<file path="src/rtl/seq_restoring_divider_pkg.sv">
// Shared types for the sequential restoring divider.
// FSM state encoding and counter sizing helper.
package seq_restoring_divider_pkg;

  typedef enum logic [1:0] {
    S_IDLE = 2'd0,
    S_RUN  = 2'd1,
    S_DONE = 2'd2
  } div_state_e;

  function automatic int cnt_width(input int w);
    return $clog2(w + 1);
  endfunction

endpackage

</file>
<file path="src/rtl/seq_restoring_divider_sub_level.sv">
// Ripple-borrow subtractor: a chain of full-subtractor cells.
// b_out=1 means a<b (unsigned).
module sub_level #(
  parameter int N = 8
) (
  input  logic [N-1:0] a,
  input  logic [N-1:0] b,
  output logic [N-1:0] diff,
  output logic         b_out
);

  always_comb begin
    logic bw;
    bw   = 1'b0;
    diff = '0;
    for (int i = 0; i < N; i++) begin
      diff[i] = a[i] ^ b[i] ^ bw;
      bw = (~a[i] & b[i]) |
           (~(a[i] ^ b[i]) & bw);
    end
    b_out = bw;
  end

endmodule

</file>
<file path="src/rtl/seq_restoring_divider.sv">
// Multi-cycle unsigned restoring divider.
// One quotient bit per clock, start/done handshake.
module seq_restoring_divider #(
  parameter int WIDTH = 7
) (
  input  logic             clk,
  input  logic             rst_n,
  input  logic             start,
  input  logic [WIDTH-1:0] dividend,
  input  logic [WIDTH-1:0] divisor,
  output logic             busy,
  output logic             done,
  output logic [WIDTH-1:0] quotient,
  output logic [WIDTH-1:0] remainder,
  output logic             div_by_zero
);

  import seq_restoring_divider_pkg::*;

  localparam int CW = cnt_width(WIDTH);

  div_state_e state_q, state_d;

  logic [WIDTH-1:0] a_q, a_d;
  logic [WIDTH-1:0] q_q, q_d;
  logic [WIDTH-1:0] m_q, m_d;
  logic [CW-1:0]    cnt_q, cnt_d;
  logic             dz_q, dz_d;
  logic [WIDTH-1:0] quo_q, quo_d;
  logic [WIDTH-1:0] rem_q, rem_d;
  logic             dzo_q, dzo_d;
  logic             done_q, done_d;

  logic [WIDTH:0]   a_sh;
  logic [WIDTH:0]   trial;
  logic             borrow;
  logic             unused_msb;

  assign a_sh = {a_q, q_q[WIDTH-1]};

  sub_level #(
    .N(WIDTH + 1)
  ) u_sub (
    .a    (a_sh),
    .b    ({1'b0, m_q}),
    .diff (trial),
    .b_out(borrow)
  );

  // a_sh[WIDTH] is zero on restore and trial[WIDTH] on success
  assign unused_msb = trial[WIDTH];

  always_comb begin
    state_d = state_q;
    a_d     = a_q;
    q_d     = q_q;
    m_d     = m_q;
    cnt_d   = cnt_q;
    dz_d    = dz_q;
    quo_d   = quo_q;
    rem_d   = rem_q;
    dzo_d   = dzo_q;
    done_d  = 1'b0;
    unique case (1'b1)
      state_q == S_IDLE: begin
        if (start) begin
          if (divisor != '0) begin
            m_d     = divisor;
            q_d     = dividend;
            a_d     = '0;
            cnt_d   = CW'(WIDTH);
            dz_d    = 1'b0;
            state_d = S_RUN;
          end else begin
            a_d     = dividend;
            q_d     = '1;
            dz_d    = 1'b1;
            state_d = S_DONE;
          end
        end
      end
      state_q == S_RUN: begin
        q_d   = {q_q[WIDTH-2:0], ~borrow};
        a_d   = borrow ? a_sh[WIDTH-1:0]
                       : trial[WIDTH-1:0];
        cnt_d = cnt_q - CW'(1);
        if (cnt_q == CW'(1)) begin
          state_d = S_DONE;
        end
      end
      state_q == S_DONE: begin
        done_d  = 1'b1;
        quo_d   = q_q;
        rem_d   = a_q;
        dzo_d   = dz_q;
        state_d = S_IDLE;
      end
      default: begin
        state_d = S_IDLE;
      end
    endcase
  end

  always_ff @(posedge clk or negedge rst_n) begin
    if (!rst_n) begin
      state_q <= S_IDLE;
      a_q     <= '0;
      q_q     <= '0;
      m_q     <= '0;
      cnt_q   <= '0;
      dz_q    <= 1'b0;
      quo_q   <= '0;
      rem_q   <= '0;
      dzo_q   <= 1'b0;
      done_q  <= 1'b0;
    end else begin
      state_q <= state_d;
      a_q     <= a_d;
      q_q     <= q_d;
      m_q     <= m_d;
      cnt_q   <= cnt_d;
      dz_q    <= dz_d;
      quo_q   <= quo_d;
      rem_q   <= rem_d;
      dzo_q   <= dzo_d;
      done_q  <= done_d;
    end
  end

  assign busy        = (state_q == S_RUN);
  assign done        = done_q;
  assign quotient    = quo_q;
  assign remainder   = rem_q;
  assign div_by_zero = dzo_q;

endmodule

</file>
<file path="config.mk">
export PLATFORM = asap7
export DESIGN_NAME = seq_restoring_divider
export DESIGN_NICKNAME = d
export VERILOG_FILES = /design/src/rtl/seq_restoring_divider_pkg.sv /design/src/rtl/seq_restoring_divider_sub_level.sv /design/src/rtl/seq_restoring_divider.sv
export SDC_FILE = /design/constraint.sdc
export NUM_CORES = 1
export LEC_CHECK = 0
export BUFFER_PORTS_ARGS = -buffer_cell BUFx2_ASAP7_75t_R
export CAP_MARGIN = 20
export CELL_PAD_IN_SITES_DETAIL_PLACEMENT = 0
export CELL_PAD_IN_SITES_GLOBAL_PLACEMENT = 1
export CORE_MARGIN = 1.5
export CORE_UTILIZATION = 46
export CORNER = WC
export CTS_CLUSTER_SIZE = 25
export DETAILED_ROUTE_END_ITERATION = 16
export PLACE_DENSITY_LB_ADDON = 0.1
export RECOVER_POWER = 50
export SLEW_MARGIN = 20
export SYNTH_ARGS = -nofsm -noshare
export SYNTH_HDL_FRONTEND = slang
export SYNTH_SLANG_ARGS = --single-unit
</file>
<file path="constraint.sdc">
# times in ps, capacitances in fF
create_clock -name clk -period 819 [get_ports clk]
set_input_delay 81.9 -clock clk [delete_from_list [all_inputs] [get_ports clk]]
set_output_delay 81.9 -clock clk [all_outputs]
set_load 0.5 [all_outputs]
</file>
==> results.py, run 1 <==
metrics = {
    "floorplan": {
        "die_height_um": 11.5,
        "initial_core_util_pct": 48.2,
        "design.core.area_um2": 68.2,
        "io_pins": 34,
        "rows": 30,
        "die_w_um": 11.5,
        "dieArea_um2": 131,
    },
    "setup_path": {
        "critPathKind": "flop to flop",
        "crit_arrival_ps": 802,
        "cp-start-kind": "flop",
        "setup.worst_path.end_class": "flop",
        "required_ps": 900,
        "cp_max_fo": 13,
        "r2r_cells": 16,
    },
    "synth": {
        "synth_seq_cells": 43,
        "yosysMostFrequentCell": "INVx1",
        "yosysTopAreaCellShare_pct": 49.6,
        "async_flop_share_pct": 100,
        "synth_cell_type_count": 26,
        "avgSynthCellArea_um2": 0.144,
        "yosysWarnings": 1,
        "syn_inst": 229,
        "synthTopCellsByArea": "DFFASRHQNx1 (50%), OA21x2 (9.6%), OR3x1 (6.7%), INVx1 (6.0%), FAx1 (3.7%)",
        "synth-seq-area-share_pct": 49.6,
        "yosysTopAreaCell": "DFFASRHQNx1",
        "synth_common_cells": "INVx1 (45), DFFASRHQNx1 (43), OA21x2 (31)",
        "syn_area_um2": 32.9,
        "synth_flop_cell": "DFFASRHQNx1",
    },
    "placed_design": {
        "dp_slack_ps": 101,
        "dp_hpwl_um": 458,
        "routabilityCongestion": 0.546,
        "placed_cell_area_um2": 38.0,
        "portBuffers": 33,
        "dp.cells": 354,
    },
    "global_route": {
        "grt_pass1_vias": 2050,
        "grt_max_degree": 29,
        "grt_usage_pct": 5.75,
        "grt_first_pass_wirelength_um": 994,
        "grt.overflow.total": 0,
    },
    "drt": {
        "ant_nets": 0,
        "viasPerCell": 6.18,
        "drcViolationCount": 0,
        "vias": 2242,
        "first_pass_iters": 4,
        "wirelength_um": 614,
        "initialDrtViolationCount": 58,
        "wire_per_inst_um": 1.69,
    },
    "timing": {
        "worst_pin_slew_ps": 183,
        "hold_ws_ps": 19.1,
        "period_share_pct": 88.1,
        "skew_ps": 9.53,
        "period_minus_slack_ps": 721,
        "setup_ws_ps": 97.5,
        "rsz0062_at_grt": "false",
        "hold_viol": 0,
        "max_freq_ghz": 1.39,
        "fin_setup_tns_ps": 0,
        "final_max_slew_viol_count": 0,
        "maxSlewHeadroom_pct": 42.9,
        "setup_viol": 0,
    },
    "finish": {
        "fin_cells": 363,
        "antennaDiodeCount": 0,
        "nets": 325,
        "fin_area_um2": 38.8,
        "area_delta_synth_final_pct": 18.1,
        "drive_gt1_share_pct": 30.7,
        "nFillCells": 388,
    },
    "power_and_ir_drop": {
        "vdd_drop_max_mv": 1.50,
        "power_density_nw_per_um2": 6740,
        "leakagePower_nw": 317,
    },
    "clocking": {
        "clk_latency_ps": 85,
        "clockBufferDepth": 2,
        "cts_tree": "done",
        "clock_sinks": 43,
        "cts-buffers-inserted": 5,
        "ctsResizeCount": 0,
        "cts_max_level": 2,
        "cts-root-buf": "BUFx2",
        "clkTransAtPathRegs_ps": 66,
    },
    "status": {
        "status": "finished, final reports clean",
    },
    "hold_path": {
        "holdCritPathClass": "input pin to asynchronous set/reset pin",
    },
    "run": {
        "cap_violations": 0,
    },
}
==> metal layers <==
metal	global-route usage (%)	up-vias	routed length, um
M7	0	-	0
M5	1.76	0	18
M2	13.0	1262	248
M1	-	850	-
M4	2.18	22	51
M6	0	0	0
M3	11.2	108	295
==> sequential cells by signal (all words and copies together) (netlist names) <==
| register | cells |
|---|---|
| a_q | 7 |
| cnt_q | 3 |
| div_by_zero | 1 |
| done | 1 |
| dz_q | 1 |
| m_q | 7 |
| q_q | 7 |
| quotient | 7 |
| remainder | 7 |
| state_q | 2 |
==> where the power goes <==
| part | total [mW] | switching [mW] | internal [mW] |
|---|---|---|---|
| combinational | 0.140 | 0.0682 | 0.0711 |
| sequential | 0.0957 | 0.0124 | 0.0832 |
| clock | 0.0266 | 0.0165 | 0.0101 |
| total | 0.262 | 0.0971 | 0.164 |
==> final cells by class <==
type	count	area, um^2	area share (%)
clock buffers	6	0.569	1.46
clock inverters	2	0.175	0.450
inverters	47	2.08	5.37
multi-input cells	126	13.5	34.6
flip-flops and latches	43	16.3	42.0
well taps	60	1.75	4.50
tie cells	43	1.88	4.84
repair buffers	36	2.62	6.76
==> stage by stage <==
| step | util, % | power, mW |
|---|---|---|
| after global routing | 56.9 | 0.274 |
| after detailed placement | 55.7 | 0.238 |
| after CTS | 56.9 | 0.264 |
| after global placement | 55.7 | 0.237 |
| after floorplan | - | 0.216 |
| final | 56.9 | 0.262 |
==> cells by family (layout without fill, tap and decap cells) <==
| logic type | after synthesis | in the layout | share of synthesized area (%) |
|---|---|---|---|
| xor gates and xnor gates | 1 | 1 | 0.488 |
| DFF | 43 | 43 | 49.6 |
| adders and majority gates | 6 | 6 | 3.73 |
| other | 1 | 43 | 0.133 |
| AOI/OAI and AO/OA | 65 | 65 | 21.6 |
| buffers and inverters | 59 | 91 | 9.36 |
| and+or+nand+nor | 54 | 54 | 15.1 |
==> final timing paths <==
kind | startpoint | endpoint | slack (ps)
hold / removal | rst_n | quotient[6]$_DFFE_PN0P_ | 19
max in group asynchronous | rst_n | q_q[1]$_DFFE_PN0P_ | 634
setup / recovery | m_q[0]$_DFFE_PN0P_ | a_q[4]$_DFFE_PN0P_ | 98
hold reg to reg | quotient[1]$_DFFE_PN0P_ | quotient[1]$_DFFE_PN0P_ | 103
setup reg to reg | m_q[0]$_DFFE_PN0P_ | a_q[4]$_DFFE_PN0P_ | 98
min in group clk | divisor[6] | m_q[6]$_DFFE_PN0P_ | 23
==> critical path, cell delays in order, from the launching register on <==
cell,delay (ps)
DFFASRHQNx1,100
INVx1,21
AND2x2,36
FAx1,31
INVx1,28
FAx1,34
INVx1,28
FAx1,33
INVx1,28
FAx1,33
INVx1,28
FAx1,44
FAx1,51
NAND2x1,94
NOR2x1,37
AO21x1,38
AO221x2,51
==> what timing repair did <==
action / CTS / global route
setup buffers: 0 / 0
hold buffers: 1 / 0
hold endpoints to repair: 15 / 0
==> placed cells by master (no fill, tap or decap) <==
cell type	Yosys	layout
INVx1	45	45
DFFASRHQNx1	43	43
TIEHIx1	1	43
BUFx2	10	41
OA21x2	31	31
OR3x1	25	25
AO21x1	13	13
AND2x2	8	8
AO22x1	7	7
AND4x1	7	7
FAx1	6	6
AO221x1	5	5
NOR2x1	5	5
OAI21x1	4	4
NAND2x1	3	3
AND3x1	3	3
INVx2	2	2
OA211x2	2	2
AO221x2	2	2
NAND2x2	1	1
OR4x1	1	1
NOR2x2	1	1
OA22x2	1	1
XNOR2x2	1	1
INVx5	0	1
BUFx10	0	1
INVx3	0	1
(Power assumes the default switching activity.)
==> run 2, diff against run 1 <==
ABC_AREA = 1   (was not set)
CORE_UTILIZATION = 47   (was 46)
==> results.py, run 2 <==
metrics = {
    "status": {
        "status": "finished, final reports clean",
    },
    "clocking": {
        "clkTransAtPathRegs_ps": 57,
        "clock_sinks": 43,
        "cts-root-buf": "BUFx2",
        "clockBufferDepth": 2,
        "cts_max_level": 2,
        "cts_tree": "done",
        "cts_setup_buffers": 0,
        "clk_latency_ps": 80,
        "cts-buffers-inserted": 5,
    },
    "floorplan": {
        "die_height_um": 11.7,
        "io_pins": 34,
        "design.core.area_um2": 72.8,
        "die_w_um": 11.7,
        "initial_core_util_pct": 49.3,
        "rows": 31,
        "dieArea_um2": 138,
    },
    "finish": {
        "antennaDiodeCount": 0,
        "nets": 352,
        "drive_gt1_share_pct": 24.0,
        "mostFrequentLayoutCells": "INVx1 (43), DFFASRHQNx1 (43), TIEHIx1 (43)",
        "fin_cells": 391,
        "nFillCells": 436,
        "area_delta_synth_final_pct": 16.7,
        "final_util_pct": 57.5,
    },
    "global_route": {
        "grt_pass1_vias": 2048,
        "grt_usage_pct": 5.45,
        "grt_first_pass_wirelength_um": 971,
        "grt.overflow.total": 0,
        "grt_max_degree": 30,
    },
    "setup_path": {
        "cp_max_fo": 11,
        "critPathSlowestCell": "DFFASRHQNx1",
        "slowest_delay_ps": 114,
        "path_cells": "INVx1 > NOR2x1 > FAx1 > INVx1 > FAx1 > INVx1 > FAx1 > INVx1 > FAx1 > INVx1 > FAx1 > FAx1 > AND2x2 > INVx1 > AOI211x1 > AOI21x1",
        "rrSetupSlack_ps": 102,
        "critical_path.top_delay_family": "adder cells",
        "setup.worst_path.end_class": "flop",
        "crit_buf_inv": 6,
        "cp-start-kind": "flop",
        "r2r-start": "q_q[6]$_DFFE_PN0P_",
        "critPathKind": "flop to flop",
        "reg2reg_to": "q_q[0]$_DFFE_PN0P_",
        "r2r_cells": 16,
        "crit_arrival_ps": 769,
        "required_ps": 871,
    },
    "synth": {
        "yosysWarnings": 1,
        "synthTopCellsByArea": "DFFASRHQNx1 (45%), AOI21x1 (8.5%), AND2x2 (5.9%), OAI21x1 (5.9%), AO21x1 (5.4%)",
        "avgSynthCellArea_um2": 0.142,
        "synth-seq-area-share_pct": 45.4,
        "syn_area_um2": 35.9,
        "yosysTopAreaCellShare_pct": 45.4,
        "syn_inst": 253,
        "async_flop_share_pct": 100,
        "synth_flop_cell": "DFFASRHQNx1",
        "synth_common_cells": "DFFASRHQNx1 (43), INVx1 (43), AOI21x1 (26)",
        "yosysTopAreaCell": "DFFASRHQNx1",
        "synth_seq_cells": 43,
        "synth_cell_type_count": 24,
    },
    "power_and_ir_drop": {
        "power_mw": 0.288,
        "power_density_nw_per_um2": 6880,
        "vdd_drop_max_mv": 1.61,
        "leakagePower_nw": 336,
    },
    "timing": {
        "final_max_slew_viol_count": 0,
        "max_freq_ghz": 1.40,
        "maxSlewHeadroom_pct": 38.8,
        "hold_viol": 0,
        "period_minus_slack_ps": 717,
        "skew_ps": 7.79,
        "rsz0062_at_grt": "false",
        "setup_viol": 0,
        "worst_pin_slew_ps": 196,
        "fin_setup_tns_ps": 0,
        "period_share_pct": 87.5,
    },
    "drt": {
        "initialDrtViolationCount": 44,
        "wirelength_um": 572,
        "ant_nets": 0,
        "viasPerCell": 5.55,
        "first_pass_iters": 2,
        "vias": 2169,
        "drcViolationCount": 0,
        "wire_per_inst_um": 1.46,
    },
    "placed_design": {
        "portBuffers": 33,
        "dp_hpwl_um": 454,
        "routabilityCongestion": 0.524,
        "dp.cells": 383,
    },
    "run": {
        "cap_violations": 0,
    },
    "hold_path": {
        "holdCritPathClass": "input pin to asynchronous set/reset pin",
    },
}
## run 2: changes by cell type after synthesis, moves of 5 or more
cell and delta:
AO21x1 +9, AND2x2 +16, NOR2x1 +15, OR3x1 -24, OA21x2 -27, OAI21x1 +14, AO221x1 -5, NAND2x1 +16
AOI21x1 +26, AOI211x1 +7, AO22x1 -7, AND4x1 -7, BUFx2 -5
## run 2: how the worst max path moves through the flow
stage / from / to / slack (ps) / depth (start not counted)
floorplan: q_q[6]$_DFFE_PN0P_ / a_q[2]$_DFFE_PN0P_ / 147 / 16
global route: q_q[6]$_DFFE_PN0P_ / q_q[0]$_DFFE_PN0P_ / 59 / 16
finish: q_q[6]$_DFFE_PN0P_ / q_q[0]$_DFFE_PN0P_ / 102 / 16
global placement: q_q[6]$_DFFE_PN0P_ / q_q[0]$_DFFE_PN0P_ / 115 / 16
detailed placement: q_q[6]$_DFFE_PN0P_ / q_q[0]$_DFFE_PN0P_ / 105 / 16
CTS: q_q[6]$_DFFE_PN0P_ / q_q[0]$_DFFE_PN0P_ / 98 / 16
## run 2: stage by stage
step / worst slack [ps] / area (um^2) / hold WS, ps
after global placement: 115 / 41.0 / 82.5
final: 102 / 41.9 / 19.4
after floorplan: 147 / 37.7 / 53.7
after CTS: 97.7 / 41.9 / 17.3
after detailed placement: 105 / 41.0 / 83.3
after global routing: 59.4 / 41.9 / 14.6
## run 2: area by class of cell
class | instances | area [um^2] | area share (%)
inverter | 46 | 2.07 | 4.95
timing repair buffer | 37 | 2.70 | 6.44
sequential | 43 | 16.3 | 38.9
multi-input combinational | 153 | 16.4 | 39.1
clock buffer | 7 | 0.744 | 1.78
tap | 62 | 1.81 | 4.32
tie | 43 | 1.88 | 4.49
## run 2: layer usage
| metal | up-vias | wire length (um) | track usage (%) |
|---|---|---|---|
| M7 | - | 0 | 0 |
| M2 | 1199 | 247 | 12.6 |
| M1 | 884 | - | - |
| M4 | 16 | 34 | 1.61 |
| M5 | 0 | 18 | 2.05 |
| M3 | 70 | 271 | 10.5 |
| M6 | 0 | 0 | 0 |
## run 2: cell families (layout without fill, tap and decap cells)
family / after synthesis / after routing / synth area share [%]
AOI/OAI and AO/OA: 77 / 77 / 24.2
and+or+nand+nor: 69 / 69 / 17.5
buffers and inverters: 56 / 90 / 8.82
DFF: 43 / 43 / 45.4
adders and majority gates: 6 / 6 / 3.41
other: 1 / 43 / 0.122
xor gates and xnor gates: 1 / 1 / 0.447
## run 2: power breakdown
group	leakage, nW	switching [mW]	internal (mW)
clock	12.3	0.0148	0.0121
sequential	102	0.0193	0.0836
combinational	221	0.0869	0.0709
total	336	0.121	0.167
## run 2: what timing repair did
| action | 4_1_cts | 5_1_grt |
|---|---|---|
| hold buffers | 1 | 0 |
| resized for setup | 0 | 0 |
| hold endpoints to repair | 14 | 0 |
==> run 3, diff against run 2 <==
CORE_UTILIZATION = 30   (was 47)
==> results.py, run 3 (synthesized netlist as in run 2, its figures left out) <==
metrics = {
    "status": {
        "status": "finished, final reports clean",
    },
    "timing": {
        "hold_viol": 0,
        "period_share_pct": 87.8,
        "max_freq_ghz": 1.39,
        "period_minus_slack_ps": 719,
        "worst_pin_slew_ps": 220,
        "maxSlewHeadroom_pct": 31.2,
        "skew_ps": 6.42,
        "fin_setup_tns_ps": 0,
        "final_max_slew_viol_count": 0,
        "setup_viol": 0,
        "rsz0062_at_grt": "false",
    },
    "clocking": {
        "postCtsHoldBufs": 0,
        "ctsResizeCount": 0,
        "cts_max_level": 2,
        "clock_sinks": 43,
        "clk_latency_ps": 83,
        "cts_tree": "done",
        "clockBufferDepth": 2,
        "cts-buffers-inserted": 5,
        "cts_setup_buffers": 0,
        "clkTransAtPathRegs_ps": 39,
        "cts-root-buf": "BUFx4",
    },
    "drt": {
        "drcViolationCount": 0,
        "ant_nets": 0,
        "wire_per_inst_um": 1.62,
        "wl_m2_um": 296,
        "top_layer_used": "M5",
        "wirelength_um": 662,
        "vias": 2163,
        "wl_m3_um": 315,
        "first_pass_iters": 3,
        "wl_m4_um": 28,
        "initialDrtViolationCount": 33,
        "viasPerCell": 5.30,
    },
    "setup_path": {
        "required_ps": 873,
        "cp_max_fo": 11,
        "critical_path.top_delay_family": "adder cells",
        "critPathKind": "flop to flop",
        "path_cells": "INVx1 > NOR2x1 > FAx1 > INVx1 > FAx1 > INVx1 > FAx1 > INVx1 > FAx1 > INVx1 > FAx1 > FAx1 > AND2x2 > INVx1 > AOI211x1 > AOI21x1",
        "r2r_cells": 16,
        "rrSetupSlack_ps": 100,
        "reg2reg_to": "q_q[0]$_DFFE_PN0P_",
        "setup.worst_path.end_class": "flop",
        "critPathSlowestCell": "DFFASRHQNx1",
        "slowest_delay_ps": 110,
        "crit_buf_inv": 6,
        "r2r-start": "q_q[6]$_DFFE_PN0P_",
        "crit_arrival_ps": 773,
        "cp-start-kind": "flop",
    },
    "run": {
        "cap_violations": 0,
    },
    "floorplan": {
        "dieArea_um2": 194,
        "die_height_um": 13.9,
        "die_w_um": 13.9,
        "design.core.area_um2": 118,
        "io_pins": 34,
        "initial_core_util_pct": 30.4,
        "rows": 40,
    },
    "placed_design": {
        "routabilityCongestion": 0.499,
        "dp_hpwl_um": 512,
        "portBuffers": 33,
    },
    "finish": {
        "drive_gt1_share_pct": 23.8,
        "mostFrequentLayoutCells": "INVx1 (43), DFFASRHQNx1 (43), TIEHIx1 (43)",
        "final_util_pct": 36.0,
        "antennaDiodeCount": 0,
        "nets": 351,
        "area_delta_synth_final_pct": 18.4,
    },
    "global_route": {
        "grt_first_pass_wirelength_um": 1110,
        "grt_pass1_vias": 2167,
        "grt_usage_pct": 4.50,
        "grt_max_degree": 32,
        "grt.overflow.total": 0,
    },
    "hold_path": {
        "holdCritPathClass": "input pin to asynchronous set/reset pin",
    },
    "power_and_ir_drop": {
        "leakagePower_nw": 338,
        "power_density_nw_per_um2": 6920,
        "vdd_drop_max_mv": 1.70,
    },
}
run 3: cell types whose count changed in the layout (fill, tap and decap cells not counted), sizes merged:
| cell | change |
|---|---|
| BUF | -1 |
run 3: report_power, final:
group	total, mW	internal [mW]	switching (mW)
registers	0.103	0.0838	0.0196
logic	0.159	0.0714	0.0873
clock network	0.0312	0.0158	0.0153
run 3: through the flow:
step	hold slack, ps	setup slack [ps]	std cells	cell area (um^2)	power, mW
floorplan	53.7	147	295	37.7	0.244
global placement	83.4	103	401	41.6	0.267
detailed placement	84.1	97.5	401	41.6	0.267
CTS	15.3	92.5	408	42.5	0.299
global route	13.8	52.8	408	42.5	0.312
finish	12.6	100	408	42.5	0.294
run 3: per-layer routing:
| layer | GRT usage, % | vias up |
|---|---|---|
| M6 | 0 | 0 |
| M2 | 10.5 | 1200 |
| M1 | - | 882 |
| M3 | 8.42 | 56 |
| M7 | 0 | - |
| M5 | 1.50 | 0 |
| M4 | 1.61 | 25 |
run 3: worst max-delay path by stage:
stage	startpoint	slack (ps)	depth (start not counted)	endpoint
2_1_floorplan	q_q[6]$_DFFE_PN0P_	147	16	a_q[2]$_DFFE_PN0P_
5_1_grt	q_q[6]$_DFFE_PN0P_	53	16	q_q[0]$_DFFE_PN0P_
6_report	q_q[6]$_DFFE_PN0P_	100	16	q_q[0]$_DFFE_PN0P_
4_1_cts	q_q[6]$_DFFE_PN0P_	93	16	q_q[0]$_DFFE_PN0P_
3_3_place_gp	q_q[6]$_DFFE_PN0P_	103	16	q_q[0]$_DFFE_PN0P_
3_5_place_dp	q_q[6]$_DFFE_PN0P_	97	16	q_q[0]$_DFFE_PN0P_
run 3: worst reg2reg max path: stages (launching register included):
cell and delay [ps]:
DFFASRHQNx1 110, INVx1 37, NOR2x1 27, FAx1 36, INVx1 29, FAx1 34, INVx1 28, FAx1 34
INVx1 29, FAx1 34, INVx1 28, FAx1 45, FAx1 51, AND2x2 66, INVx1 41, AOI211x1 38
AOI21x1 23
run 3: final cells by class:
class,instances,area [um^2]
clock buffers,7,0.889
fillers,612,75.3
inverters,46,2.07
multi-input cells,153,16.4
flip-flops and latches,43,16.3
well taps,80,2.33
tie cells,43,1.88
repair buffers,36,2.62
